`src/rtl/vga_timing_pkg.sv`:
```
// Shared timing constants and types for the VGA pixel-timing generator.
// Defaults describe 640x480 at 60 Hz with a 25 MHz pixel clock.
package vga_timing_pkg;

    // Horizontal timing, in pixel clocks.
    localparam int H_VISIBLE_DEF = 640;
    localparam int H_FP_DEF      = 16;
    localparam int H_SYNC_DEF    = 96;
    localparam int H_BP_DEF      = 48;

    // Vertical timing, in lines.
    localparam int V_VISIBLE_DEF = 480;
    localparam int V_FP_DEF      = 10;
    localparam int V_SYNC_DEF    = 2;
    localparam int V_BP_DEF      = 33;

    // Largest count a 10-bit coordinate can span.
    localparam int COORD_SPAN    = 1024;

    // Maximum number of delay stages on the sync outputs.
    localparam int SYNC_DLY_MAX  = 4;

    typedef logic [9:0] coord_t;

    // Total length of a line or frame from its four timing segments.
    function automatic int line_total(input int visible, input int fp,
                                      input int sync, input int bp);
        return visible + fp + sync + bp;
    endfunction

    localparam int H_TOTAL_DEF = line_total(H_VISIBLE_DEF, H_FP_DEF, H_SYNC_DEF, H_BP_DEF);
    localparam int V_TOTAL_DEF = line_total(V_VISIBLE_DEF, V_FP_DEF, V_SYNC_DEF, V_BP_DEF);

endpackage

```
`src/rtl/vga_sync_delay.sv`:
```
// Fixed-depth shift register that delays the raw sync levels so they line
// up with the drawing stage's registered RGB. Depth 0 is a plain wire.
module vga_sync_delay #(
    parameter int               WIDTH   = 2,
    parameter int               DEPTH   = 1,
    parameter logic [WIDTH-1:0] RST_VAL = '0
) (
    input  logic             clk_i,
    input  logic             rst_n_i,
    input  logic [WIDTH-1:0] data_i,
    output logic [WIDTH-1:0] data_o
);

    if (DEPTH == 0) begin : g_bypass
        // Clock and reset have no load when there are no stages.
        logic unused_clk_rst;
        assign unused_clk_rst = clk_i ^ rst_n_i;
        assign data_o         = data_i;
    end else begin : g_stages
        logic [WIDTH-1:0] stage_q [DEPTH];

        // Shift the sync levels one stage per pixel clock.
        // NOTE: every stage is reset, not just the first, so a reset flushes
        // any partial sync pulse already in flight.
        always_ff @(posedge clk_i or negedge rst_n_i) begin
            if (!rst_n_i) begin
                for (int i = 0; i < DEPTH; i++) begin
                    stage_q[i] <= RST_VAL;
                end
            end else begin
                stage_q[0] <= data_i;
                for (int i = 1; i < DEPTH; i++) begin
                    stage_q[i] <= stage_q[i-1];
                end
            end
        end

        assign data_o = stage_q[DEPTH-1];
    end

endmodule

```
`src/rtl/vga_timing_gen.sv`:
```
// Free-running VGA pixel-timing generator. Produces the pixel coordinates,
// the display-enable flag, line/frame/vblank strobes and a frame counter,
// all registered and coincident with DrawX/DrawY, plus HS/VS delayed by
// SYNC_DLY clocks to match the downstream RGB register.
module vga_timing_gen
    import vga_timing_pkg::*;
#(
    parameter int   H_VISIBLE   = H_VISIBLE_DEF,
    parameter int   H_FP        = H_FP_DEF,
    parameter int   H_SYNC      = H_SYNC_DEF,
    parameter int   H_BP        = H_BP_DEF,
    parameter int   V_VISIBLE   = V_VISIBLE_DEF,
    parameter int   V_FP        = V_FP_DEF,
    parameter int   V_SYNC      = V_SYNC_DEF,
    parameter int   V_BP        = V_BP_DEF,
    parameter logic SYNC_ACTIVE = 1'b0,
    parameter int   SYNC_DLY    = 1
) (
    input  logic       vga_clk,
    input  logic       reset_n,
    output coord_t     DrawX,
    output coord_t     DrawY,
    output logic       blank,
    output logic       hs,
    output logic       vs,
    output logic       line_start,
    output logic       frame_start,
    output logic       vblank_start,
    output logic [7:0] frame_count
);

    localparam int H_TOTAL = line_total(H_VISIBLE, H_FP, H_SYNC, H_BP);
    localparam int V_TOTAL = line_total(V_VISIBLE, V_FP, V_SYNC, V_BP);

    if (H_TOTAL > COORD_SPAN) begin : g_err_h_total
        $error("vga_timing_gen: H_TOTAL %0d exceeds %0d", H_TOTAL, COORD_SPAN);
    end
    if (V_TOTAL > COORD_SPAN) begin : g_err_v_total
        $error("vga_timing_gen: V_TOTAL %0d exceeds %0d", V_TOTAL, COORD_SPAN);
    end
    if (SYNC_DLY < 0 || SYNC_DLY > SYNC_DLY_MAX) begin : g_err_sync_dly
        $error("vga_timing_gen: SYNC_DLY %0d outside 0..%0d", SYNC_DLY, SYNC_DLY_MAX);
    end

    // Last count of each axis; the counters wrap to zero from here.
    localparam coord_t H_LAST = coord_t'(H_TOTAL - 1);
    localparam coord_t V_LAST = coord_t'(V_TOTAL - 1);
    localparam coord_t V_VIS_Y = coord_t'(V_VISIBLE);

    // Region bounds are one bit wider than a coordinate so a window ending
    // exactly at 1024 still compares correctly.
    localparam logic [10:0] H_VIS_END = 11'(H_VISIBLE);
    localparam logic [10:0] HS_BEGIN  = 11'(H_VISIBLE + H_FP);
    localparam logic [10:0] HS_END    = 11'(H_VISIBLE + H_FP + H_SYNC);
    localparam logic [10:0] V_VIS_END = 11'(V_VISIBLE);
    localparam logic [10:0] VS_BEGIN  = 11'(V_VISIBLE + V_FP);
    localparam logic [10:0] VS_END    = 11'(V_VISIBLE + V_FP + V_SYNC);

    coord_t     x_q, x_d;
    coord_t     y_q, y_d;
    logic       blank_q, blank_d;
    logic       line_start_q, line_start_d;
    logic       frame_start_q, frame_start_d;
    logic       vblank_start_q, vblank_start_d;
    logic       hs_raw_q, hs_raw_d;
    logic       vs_raw_q, vs_raw_d;
    logic [7:0] frame_count_q, frame_count_d;
    logic [1:0] sync_dly;

    // Advance the pixel position: column every clock, row on column wrap.
    // NOTE: each output is given a value before any branch, so no path
    // through the block can leave a latch behind.
    always_comb begin
        x_d = x_q + coord_t'(1);
        y_d = y_q;
        if (x_q == H_LAST) begin
            x_d = '0;
            y_d = (y_q == V_LAST) ? '0 : y_q + coord_t'(1);
        end
    end

    // Decode the upcoming position so the registered flags land on the
    // same edge as the coordinates they describe.
    always_comb begin
        blank_d        = ({1'b0, x_d} < H_VIS_END) && ({1'b0, y_d} < V_VIS_END);
        line_start_d   = (x_d == '0);
        frame_start_d  = line_start_d && (y_d == '0);
        vblank_start_d = line_start_d && (y_d == V_VIS_Y);
        hs_raw_d       = (({1'b0, x_d} >= HS_BEGIN) && ({1'b0, x_d} < HS_END))
                         ? SYNC_ACTIVE : ~SYNC_ACTIVE;
        // The row only moves on the column wrap, so this is line-granular.
        vs_raw_d       = (({1'b0, y_d} >= VS_BEGIN) && ({1'b0, y_d} < VS_END))
                         ? SYNC_ACTIVE : ~SYNC_ACTIVE;
        frame_count_d  = frame_count_q + 8'(frame_start_d);
    end

    // Timing state register; reset parks the counters one clock before the
    // first pixel so the first edge after release starts a frame.
    // NOTE: sequential state uses non-blocking assignment so every register
    // samples the pre-edge values of the others.
    always_ff @(posedge vga_clk or negedge reset_n) begin
        if (!reset_n) begin
            x_q            <= H_LAST;
            y_q            <= V_LAST;
            blank_q        <= 1'b0;
            line_start_q   <= 1'b0;
            frame_start_q  <= 1'b0;
            vblank_start_q <= 1'b0;
            hs_raw_q       <= ~SYNC_ACTIVE;
            vs_raw_q       <= ~SYNC_ACTIVE;
            frame_count_q  <= '0;
        end else begin
            x_q            <= x_d;
            y_q            <= y_d;
            blank_q        <= blank_d;
            line_start_q   <= line_start_d;
            frame_start_q  <= frame_start_d;
            vblank_start_q <= vblank_start_d;
            hs_raw_q       <= hs_raw_d;
            vs_raw_q       <= vs_raw_d;
            frame_count_q  <= frame_count_d;
        end
    end

    vga_sync_delay #(
        .WIDTH   (2),
        .DEPTH   (SYNC_DLY),
        .RST_VAL ({2{~SYNC_ACTIVE}})
    ) u_sync_delay (
        .clk_i   (vga_clk),
        .rst_n_i (reset_n),
        .data_i  ({hs_raw_q, vs_raw_q}),
        .data_o  (sync_dly)
    );

    assign DrawX        = x_q;
    assign DrawY        = y_q;
    assign blank        = blank_q;
    assign line_start   = line_start_q;
    assign frame_start  = frame_start_q;
    assign vblank_start = vblank_start_q;
    assign frame_count  = frame_count_q;
    assign hs           = sync_dly[1];
    assign vs           = sync_dly[0];

endmodule

```
`config.mk`:
```
export PLATFORM = ihp-sg13g2
export DESIGN_NAME = vga_timing_gen
export DESIGN_NICKNAME = d
export VERILOG_FILES = /design/src/rtl/vga_timing_pkg.sv /design/src/rtl/vga_sync_delay.sv /design/src/rtl/vga_timing_gen.sv
export SDC_FILE = /design/constraint.sdc
export NUM_CORES = 1
export LEC_CHECK = 0
export BUFFER_PORTS_ARGS = -buffer_cell sg13g2_buf_2
export CORE_MARGIN = 25
export CORE_UTILIZATION = 59
export DETAILED_ROUTE_END_ITERATION = 16
export PLACE_DENSITY = 0.86
export SYNTH_ARGS = -nofsm -noshare
export SYNTH_HDL_FRONTEND = slang
export SYNTH_SLANG_ARGS = --single-unit
```
`constraint.sdc`:
```
create_clock -name vga_clk -period 3 [get_ports vga_clk]
set_input_delay 0.3 -clock vga_clk [delete_from_list [all_inputs] [get_ports vga_clk]]
set_output_delay 0.3 -clock vga_clk [all_outputs]
set_load 0.01 [all_outputs]
```
Yosys cells after proc, flatten, opt, wreduce, memory -nomap -nowiden

Cells that the tools add are included.

Reduce and logical (&&, ||, !) cells: 7
$lt $le $gt $ge: 6
Equal/unequal tests: 3
Muxes and demuxes: 5
Add/sub/neg operators: 3

Operators with widths:

| kind                  | number |
|---|---|
| $mux 10               | 3 |
| $add 10x1->10 const B | 2 |
| $eq 10x10->1 const B  | 2 |
| $logic_not 10->1      | 2 |
| $lt 10x10->1 const B  | 2 |
| $lt 10x9->1 const B   | 2 |
| $eq 10x9->1 const B   | 1 |
| $ge 10x10->1 const B  | 1 |
| $ge 10x9->1 const B   | 1 |
| $add 8x1->8           | 1 |
| $logic_and 1x1->1     | 5 |
| $mux 1                | 2 |

Input bits: 2
Bits in registers: 36
Output and inout bits: 34
Logic and storage cells: 34

Logic depth before layout (Yosys ltp)

Gate-level depths: netlist (run 1).

Word-level depth: 6
Mapped depth: 10
Gate-level depth less buffers: 7

By module

Synthesis (run 1) repeated with hierarchy kept, for this count alone.

Cells, all modules: 186
Area total of the unflattened synthesis: 3358.4 um^2

Modules (own cells, without submodules):

| module         | sequential area each (um^2) | times used | cells an instance | area an instance (um^2) |
|---|---|---|---|---|
| vga_timing_gen | 1665.6                      | 1          | 180               | 3231.4 |
| vga_sync_delay | 98.0                        | 1          | 6                 | 127.0 |

Worst setup path after synthesis (run 1)

OpenSTA, ideal clock, no wires.

Path kind: register to register
Start: register x_q[0], in the netlist DrawX[0]
End: register frame_count_q[5], in the netlist frame_count[5]
Data arrival time: 1.436 ns
Library setup time: 0.124 ns
Buffers on the path: 0
Required time: 2.876 ns
Period minus slack after synthesis: 1.559 ns
Path slack: 1.441 ns
Stages on the path, launching flop included: 7
Cells stage by stage: dfrbpq_1 > or4_1 > nor4_2 > nand4_1 > a221oi_1 > nand4_1 > xnor2_1

Word-level cells in the longest chain between the ends: 5
Elaborated cells between the ends (all ways): 8
Classes of those cells: add/sub: 2; eq/ne: 1; mux: 2; reduce/logical: 3

RTL lines:

| what                                          | line                                       | source |
|---|---|---|
| start, declared                               | vga_timing_gen.sv:59                       | `coord_t x_q, x_d;` |
| start signal, assigned                        | vga_timing_gen.sv:103                      | `x_q <= H_LAST;` |
| start signal, assigned                        | vga_timing_gen.sv:113                      | `x_q <= x_d;` |
| $add 10x1->10 or $eq 10x10->1 (tied branches) | vga_timing_gen.sv:74, vga_timing_gen.sv:76 |  |
| $mux 10                                       | vga_timing_gen.sv:76                       | `if (x_q == H_LAST) begin` |
| $logic_not 10->1, on equally long branches    | vga_timing_gen.sv:86, vga_timing_gen.sv:87 |  |
| $logic_and 1x1->1 (*)                         | vga_timing_gen.sv:87                       | `frame_start_d = line_start_d && (y_d == '0);` |
| $add 8x1->8 (*)                               | vga_timing_gen.sv:94                       | `frame_count_d = frame_count_q + 8'(frame_start_d);` |
| net frame_count_d[5]                          | vga_timing_gen.sv:67                       | `logic [7:0] frame_count_q, frame_count_d;` |
| end signal, assigned                          | vga_timing_gen.sv:121                      | `frame_count_q <= frame_count_d;` |
| end, declared                                 | vga_timing_gen.sv:67                       |  |

The timed path passes the listed nets; every way through them passes the cells marked *.

Final worst setup path (run 1)

Start: register x_q[0], in the netlist DrawX[0]
End: register frame_count_q[4], in the netlist frame_count[4]

Same word-level chain as after synthesis.

==> metrics, run 1 <==
share of cells above drive strength 1 19.7%; CTS tree done; Tcrit/Tclk final 59.2%; cts repair resizes 0; number of CTS-inserted buffers 9; worst hold-check path type reg2reg; DRC 0; Port Buffer Count 35; Pwr Density 227 nW/um2; Top Family by Delay on Critical Path simple AND/OR/NAND/NOR gates; Mapped Nets 190; total track usage 5.19%; Placer Congestion 0.501; placed inst area 3600 um2; leading area contributor after synthesis dfrbpq_1; H-Tree Depth 3; final std cells w/o fill 239; Setup Skew 0.00412 ns; reg2reg start DrawX[0]; Max Root-Sink Buffers 2; RSZ-0062 raised after global routing no; worst skew pair latency 0.22 ns; Pleak 112 nW; Post-Syn Instances 188; Die Area 15,500 um2; antenna-violating nets left 0; max_cap viols 0; root buf cell buf_4; Post-Route WL 5.56 mm; hold buffer count at cts 0; Synth top area share 54.0%; number of global-route vias before repair 1,447; post-route cell area 3750 um2; WL/cell 23.2 um; Ys Warns 1; status finished clean; CP Max Fanout 8; largest net degree at the start of global routing 9; Placement Setup Slack 1.26 ns; clock transition at the registers of the reported paths 0.04 ns; fin util 70.6%; fin nets 239; initial antenna violation count 0; Core Rows 19; worst-path cell chain or4_1, nor4_2, nand4_1, a221oi_1, nand4_1, xnor2_1; max-fanout violation count 0; WP data required 3.11 ns; I/O pins 36; slowest stage cell, crit path nor4_2; final-report setup violation count 0; Synth cell types 30; diode count 0; Via Count 1,443; Slew @ Worst Pin 0.328 ns; setup TNS 0 ns; Seq cells post-synth 36; Die Ht 124 um; P&R area growth vs syn 14.8%; clk sinks 36; synthesized area 3270 um2; Final Hold Viols 0; critical path's largest stage delay 0.33 ns; initial core utilization 61.6%; Final WS setup 1.22 ns; DR pass1 iterations 4; Startpoint Class flip-flop; Fin Hold WS 0.195 ns; most used cell, CP nand4_1; Core Region 5310 um2; Slew Viols, Final 0; dpl cells 226; Buf/Inv on CP 0; Tot Pwr 853 uW; average via count per standard cell 6.04; Worst Setup End Kind flip-flop; CP arrival 1.89 ns; DR iter-0 viols 85; first-pass GRT wire length 8.99 mm; CP Class reg2reg; post-route minimum period 1.78 ns; sequential share of the synthesized area 54.0%; slew margin rel. 86.9%; n_taps 0; maximum clock rate 563 MHz; remaining global-route overflow 0; syn_area_per_cell 17.4 um2; Hold Crit Start hs_raw_q; die span in x 124 um; Peak VDD IR 0.00138 V; post-detail-place hpwl 4.37 mm; largest cells by area after synthesis dfrbpq_1 (54%), xnor2_1 (7.1%), nand4_1 (3.7%); Post-CTS Setup Bufs 0; launch point of the worst path DrawX[0]
## path summary, 6_finish.rpt
kind	slack, ns	cells past startpoint	endpoint
min reg2reg	0.19	0	u_sync_delay.data_o[1]
max reg2reg	1.22	6	frame_count[4]
max in group asynchronous	2.24	3	DrawX[5]
max	1.22	6	frame_count[4]
min	0.19	0	u_sync_delay.data_o[1]
min in group asynchronous	0.27	1	frame_count[0]
## power breakdown
part           internal (mW)  switching (mW)
Clock                  0.114           0.107
Sequential             0.625               0
Combinational        0.00132         0.00583
Total                  0.740           0.113
## metal layers
layer / track usage (%) / wire [um]
Metal2: 13.6 / 3060
Metal3: 7.86 / 2430
Metal4: 0 / 68
Metal5: 0 / 0
## cell usage after synthesis
master,instances
and2_1,7
and4_1,3
or4_1,2
xor2_1,2
nor2_1,10
inv_1,17
xnor2_1,16
buf_1,3
buf_2,1
or2_1,3
nor3_1,7
inv_2,1
mux2_1,1
dfrbpq_1,36
nor4_1,5
nor4_2,2
nand4_1,11
nor2b_1,1
and3_1,2
buf_4,1
o21ai_1,8
nand3_1,13
a21o_1,4
a22oi_1,1
or3_1,1
a21oi_1,9
nand3b_1,1
nand2b_1,1
a221oi_1,3
nand2_1,16
## kinds of logic (layout without fill, tap and decap cells)
| group | count (synthesis) | count (layout) | share of synthesized area [%] |
|---|---|---|---|
| AND/OR/NAND/NOR | 85 | 85 | 25.1 |
| multiplexers | 1 | 1 | 0.555 |
| buffers and inverters | 23 | 74 | 4.44 |
| flip-flops | 36 | 36 | 54.0 |
| AO/OA/AOI/OAI | 25 | 25 | 7.94 |
| XOR/XNOR | 18 | 18 | 8.00 |
## layout make-up
class,instances,area [um2]
fillers,270,1560
clock buffers,9,131
clock inverters,4,21.8
flip-flops and latches,36,1760
repair buffers,43,376
inverters,18,99.8
multi-input cells,129,1360
## flip-flops by register name, indices dropped and copies added, names as in the netlist
| register | flops |
|---|---|
| vblank_start | 1 |
| DrawX | 10 |
| line_start | 1 |
| DrawY | 10 |
| hs_raw_q | 1 |
| frame_count | 8 |
| vs_raw_q | 1 |
| u_sync_delay.data_o | 2 |
| blank | 1 |
| frame_start | 1 |
## worst reg2reg max path: stages, from the launching register on
cell      delay [ns]
dfrbpq_1        0.24
or4_1           0.30
nor4_2          0.33
nand4_1         0.20
a221oi_1        0.29
nand4_1         0.19
xnor2_1         0.11
## layout by cell type, fill, tap and decap left out
| master | n |
|---|---|
| a21o_1 | 4 |
| a21oi_1 | 9 |
| a221oi_1 | 3 |
| a22oi_1 | 1 |
| and2_1 | 7 |
| and3_1 | 2 |
| and4_1 | 3 |
| buf_1 | 8 |
| buf_2 | 35 |
| buf_4 | 9 |
| dfrbpq_1 | 36 |
| inv_1 | 21 |
| inv_2 | 1 |
| mux2_1 | 1 |
| nand2_1 | 16 |
| nand2b_1 | 1 |
| nand3_1 | 13 |
| nand3b_1 | 1 |
| nand4_1 | 11 |
| nor2_1 | 10 |
| nor2b_1 | 1 |
| nor3_1 | 7 |
| nor4_1 | 5 |
| nor4_2 | 2 |
| o21ai_1 | 8 |
| or2_1 | 3 |
| or3_1 | 1 |
| or4_1 | 2 |
| xnor2_1 | 16 |
| xor2_1 | 2 |
No activity file was read; power rests on OpenSTA's default activity.
==> run 2, diff against run 1 <==
--- a/config.mk
+++ b/config.mk
@@ -7,9 +7,9 @@
 export LEC_CHECK = 0
 export BUFFER_PORTS_ARGS = -buffer_cell sg13g2_buf_2
 export CORE_MARGIN = 25
-export CORE_UTILIZATION = 59
+export CORE_UTILIZATION = 50
 export DETAILED_ROUTE_END_ITERATION = 16
-export PLACE_DENSITY = 0.86
+export PLACE_DENSITY = 0.77
 export SYNTH_ARGS = -nofsm -noshare
 export SYNTH_HDL_FRONTEND = slang
 export SYNTH_SLANG_ARGS = --single-unit
==> constraint.sdc (replaced) <==
create_clock -name vga_clk -period 1.6 [get_ports vga_clk]
set_input_delay 0.16 -clock vga_clk [delete_from_list [all_inputs] [get_ports vga_clk]]
set_output_delay 0.16 -clock vga_clk [all_outputs]
set_load 0.01 [all_outputs]
==> run 2 against run 1 <==
Net effect: non-clock buffer count up 14; clock power up 91%; utilization down 9.7 points; routed wire length up 8.4%; sequential share of layout area down 1.5 points.
==> metrics, run 2 (synthesized netlist as in run 1, its figures left out) <==
CTS tree done; diode count 0; CP arrival 1.60 ns; share of cells above drive strength 1 20.6%; setup TNS 0 ns; R2R Path End frame_count[2]; Pwr Density 415 nW/um2; H-Tree Depth 3; clock transition at the registers of the reported paths 0.04 ns; antenna-violating nets left 0; Worst Setup End Kind flip-flop; post-route cell area 3880 um2; average via count per standard cell 5.96; reg2reg start DrawX[0]; Startpoint Class flip-flop; Tcrit/Tclk final 94.3%; Max Root-Sink Buffers 2; worst hold-check path type in2async; initial antenna violation count 0; Core Region 6360 um2; Slew @ Worst Pin 0.250 ns; WP data required 1.69 ns; largest net degree at the start of global routing 9; post-route minimum period 1.51 ns; placed inst area 3680 um2; dpl cells 237; Port Buffer Count 35; status finished clean; root buf cell buf_4; P&R area growth vs syn 18.6%; CP Max Fanout 7; CP Class reg2reg; Final Hold Viols 0; worst skew pair latency 0.22 ns; post-detail-place hpwl 4.60 mm; total track usage 4.88%; slew margin rel. 90.0%; first-pass GRT wire length 9.40 mm; I/O pins 36; remaining global-route overflow 0; fin nets 253; Core Rows 21; fin util 60.9%; DR pass1 iterations 5; Die Area 17,100 um2; reg-to-reg slack, setup 0.09 ns; clk sinks 36; Peak VDD IR 0.00341 V; reg2reg path depth 8; Setup Skew 0.00753 ns; Slew Viols, Final 0; die span in x 131 um; Die Ht 131 um; Placer Congestion 0.499; n_taps 0; maximum clock rate 663 MHz; final-report setup violation count 0; number of CTS-inserted buffers 9; WL/cell 23.8 um; number of global-route vias before repair 1,494; commonest non-fill, non-tap cells in the layout buf_2 (37), dfrbpq_1 (36), inv_1 (21); max_cap viols 0; Via Count 1,509; DRC 0; final std cells w/o fill 253; commonest non-fill, non-tap cell in the layout buf_2; Pleak 173 nW; Post-Route WL 6.02 mm; initial core utilization 51.4%; Tot Pwr 1.61 mW; DR iter-0 viols 79; max-fanout violation count 0; hold buffer count at cts 0
==> run 2: final cells by class <==
| cell class | count | area [um2] |
|---|---|---|
| Sequential cell | 36 | 1760 |
| Fill cell | 340 | 2490 |
| Multi-Input combinational cell | 129 | 1380 |
| Clock buffer | 9 | 131 |
| Timing Repair Buffer | 57 | 481 |
| Inverter | 18 | 99.8 |
| Clock inverter | 4 | 21.8 |
==> run 2: per-layer routing <==
layer	up-vias	track usage [%]	routed length (um)
Metal1	812	-	-
Metal2	669	12.6	3270
Metal3	28	7.49	2630
Metal4	0	0	118
Metal5	-	0	0
==> run 2: timing repair <==
item                                    in CTS  in global routing
gates resized for setup                      0                  4
endpoints found under the setup margin       0                  7
setup buffers                                0                  3
hold endpoints to repair                     0                  0
==> run 2: how the worst max path moves through the flow <==
stage / startpoint / endpoint / slack, ns / cells past startpoint
2_1_floorplan: DrawX[0] / frame_count[5] / 0.04 / 6
3_3_place_gp: DrawX[0] / frame_count[4] / 0.11 / 6
3_5_place_dp: DrawY[5] / frame_count[5] / 0.09 / 6
4_1_cts: DrawY[6] / frame_count[3] / 0.08 / 6
5_1_grt: DrawX[0] / frame_count[0] / -0.0007 / 7
6_report: DrawX[0] / frame_count[2] / 0.09 / 8
==> run 2: critical path: stages (launching register included) <==
cell,delay [ns]
dfrbpq_1,0.21
or4_1,0.25
nor4_2,0.16
buf_1,0.19
and2_1,0.20
a221oi_1,0.11
buf_2,0.11
nand3_1,0.05
xnor2_1,0.10
==> run 2: power breakdown <==
part / internal [mW] / switching, mW
logic: 0.00250 / 0.0115
clock network: 0.213 / 0.209
registers: 1.17 / 0
==> run 2: metrics by stage <==
stage	setup slack, ns	hold WS [ns]
2_1_floorplan	0.0407	0.184
3_3_place_gp	0.114	0.184
3_5_place_dp	0.0880	0.187
4_1_cts	0.0767	0.179
5_1_grt	-0.000667	0.164
6_report	0.0908	0.180
==> run 3, diff against run 2 <==
--- a/config.mk
+++ b/config.mk
@@ -8,8 +8,11 @@
 export BUFFER_PORTS_ARGS = -buffer_cell sg13g2_buf_2
 export CORE_MARGIN = 25
 export CORE_UTILIZATION = 50
+export CTS_CLUSTER_SIZE = 4
 export DETAILED_ROUTE_END_ITERATION = 16
+export MAX_ROUTING_LAYER = Metal4
 export PLACE_DENSITY = 0.77
 export SYNTH_ARGS = -nofsm -noshare
 export SYNTH_HDL_FRONTEND = slang
+export SYNTH_HIERARCHICAL = 1
 export SYNTH_SLANG_ARGS = --single-unit
==> run 3 against run 2 <==
Net effect: clock power hardly changed; critical path depth down 1; first-iteration DRC count is 6.3% higher; register-to-register slack improved by 0.03 ns; utilization grew 0.068 points; via count is 3.8% lower; clock skew shrank 0.0020 ns; cell count is 1.2% lower; synthesized cell count fell by 1.1%; fmax grew 2.1%; largest power group unchanged; power shrank 0.14%.
==> metrics, run 3 <==
status finished clean; worst-path cell chain nand3b_1, or3_1, nand2_1, a22oi_1, buf_2, nor4_2, xor2_1; Synth cell types 31; Core Rows 21; root buf cell buf_4; largest cells by area after synthesis dfrbpq_1 (53%), nor4_2 (5.8%), xnor2_1 (4.8%); antenna-violating nets left 0; Startpoint Class flip-flop; synthesized area 3360 um2; Synth top area share 52.5%; placed inst area 3760 um2; Peak VDD IR 0.00366 V; fin util 61.0%; Synth Flop Type dfrbpq_1; Core Region 6440 um2; number of global-route vias before repair 1,462; I/O pins 36; commonest non-fill, non-tap cells in the layout buf_2 (38), dfrbpq_1 (36), inv_1 (21); RSZ-0062 raised after global routing no; largest net degree at the start of global routing 9; share of cells above drive strength 1 26.8%; post-route minimum period 1.48 ns; Worst Setup End Kind flip-flop; max_cap viols 0; initial antenna violation count 0; diode count 0; Pleak 177 nW; Placement Setup Slack 0.143 ns; Seq cells post-synth 36; Top Usage Layer GRT Metal2; Tcrit/Tclk final 92.4%; max-fanout violation count 0; WP data required 1.70 ns; CP Class reg2reg; cts repair resizes 0; setup TNS 0 ns; die span in x 132 um; Slew Viols, Final 0; P&R area growth vs syn 16.9%; DRC 0; initial core utilization 52.2%; commonest non-fill, non-tap cell in the layout buf_2; most numerous cell in the Yosys netlist dfrbpq_1; most frequent cells after synthesis dfrbpq_1 (36), inv_1 (17), nand2_1 (16); first-pass GRT wire length 8.94 mm; maximum clock rate 676 MHz; GR Util Metal3 7.34%; WL/cell 22.9 um; CP Max Fanout 8; Fillers 337; remaining global-route overflow 0; DR pass1 iterations 4; Multi-input gate area 1410 um2; Final Hold Viols 0; fin nets 250; Post-Syn Instances 186; worst hold-check path type in2async; Slew @ Worst Pin 0.267 ns; reg2reg path depth 7; Die Ht 132 um; clk sinks 36; CP arrival 1.58 ns; routing usage on Metal4 0%; launch point of the worst path DrawY[1]; syn_area_per_cell 18.1 um2; leading area contributor after synthesis dfrbpq_1; average via count per standard cell 5.80; reg2reg start DrawY[1]; DR iter-0 viols 84; R2R Path End frame_count[4]; post-detail-place hpwl 4.40 mm; Setup Skew 0.00550 ns; CTS tree done; n_taps 0; H-Tree Depth 3; reg-to-reg slack, setup 0.12 ns; slowest stage cell, crit path nand3b_1; worst skew pair latency 0.22 ns; number of CTS-inserted buffers 9; Port Buffer Count 35; Die Area 17,400 um2; Mapped Nets 188; Ys Warns 4; total track usage 6.41%; clock transition at the registers of the reported paths 0.04 ns; Metal2 global-route usage 11.6%; Placer Congestion 0.613; Max Root-Sink Buffers 2; Pwr Density 409 nW/um2; slew margin rel. 89.3%; Via Count 1,451; final-report setup violation count 0; critical path's largest stage delay 0.26 ns; Post-Route WL 5.73 mm; sequential share of the synthesized area 52.5%; Tot Pwr 1.61 mW; Final WS setup 0.121 ns; post-route cell area 3930 um2; Sequential Area 1760 um2
[run 3: cell count changes after synthesis, moves of 3 or more]
cell / before / now
nor3_2: 0 / 4
xor2_1: 2 / 8
a221oi_1: 3 / 0
nand3_1: 13 / 8
and2_1: 7 / 2
nand4_1: 11 / 7
inv_2: 1 / 4
nor4_2: 2 / 9
xnor2_1: 16 / 11
a21o_1: 4 / 1
[run 3: repair_timing]
action                     CTS  global route
setup endpoints to repair    0             7
hold buffers                 0             0
setup buffers                0             2
[run 3: cell families after synthesis]
group                  share of synthesized area (%)
XOR/XNOR                                        8.21
flip-flops                                      52.5
AND/OR/NAND/NOR                                 27.3
buffers and inverters                           5.40
AO/OA/AOI/OAI                                   6.05
multiplexers                                   0.540
[run 3: per-layer routing]
layer   vias up  routed length [um]  share of wire, %
Metal5        -                   0                 0
Metal4        0                 151               2.6
Metal3       22                2580                45
Metal1      804                   -                 -
Metal2      625                3000                52
[run 3: final cells by class]
| class | instances | share of cell area [%] |
|---|---|---|
| sequential | 36 | 44.9 |
| clock inverter | 4 | 0.555 |
| multi-input combinational | 124 | 36.0 |
| clock buffer | 9 | 3.33 |
| timing repair buffer | 56 | 12.1 |
| inverter | 21 | 3.10 |
[run 3: report_power, final]
group | switching (mW) | internal, mW | total [mW]
Combinational | 0.0114 | 0.00317 | 0.0146
Clock | 0.207 | 0.213 | 0.420
Sequential | 0 | 1.17 | 1.17
[run 3: stage by stage]
stage               hold slack (ns)  std cells
detailed placement            0.246        235
floorplan                     0.241        186
global placement              0.244        235
finish                        0.147        250
global route                  0.129        250
CTS                           0.139        248
[run 3: worst max-delay path by stage]
stage / to / cells after the start
4_1_cts: frame_count[4] / 7
5_1_grt: frame_count[2] / 7
3_3_place_gp: frame_count[1] / 7
2_1_floorplan: frame_count[5] / 7
6_report: frame_count[4] / 7
3_5_place_dp: frame_count[4] / 7
[run 3: worst max-delay path: cells and delay by family, from the launching register on]
family / cells / cell delay [ns]
AOI/OAI and AO/OA: 1 / 0.06
xor gates and xnor gates: 1 / 0.13
buffers and inverters: 1 / 0.16
DFF: 1 / 0.25
and+or+nand+nor: 4 / 0.76
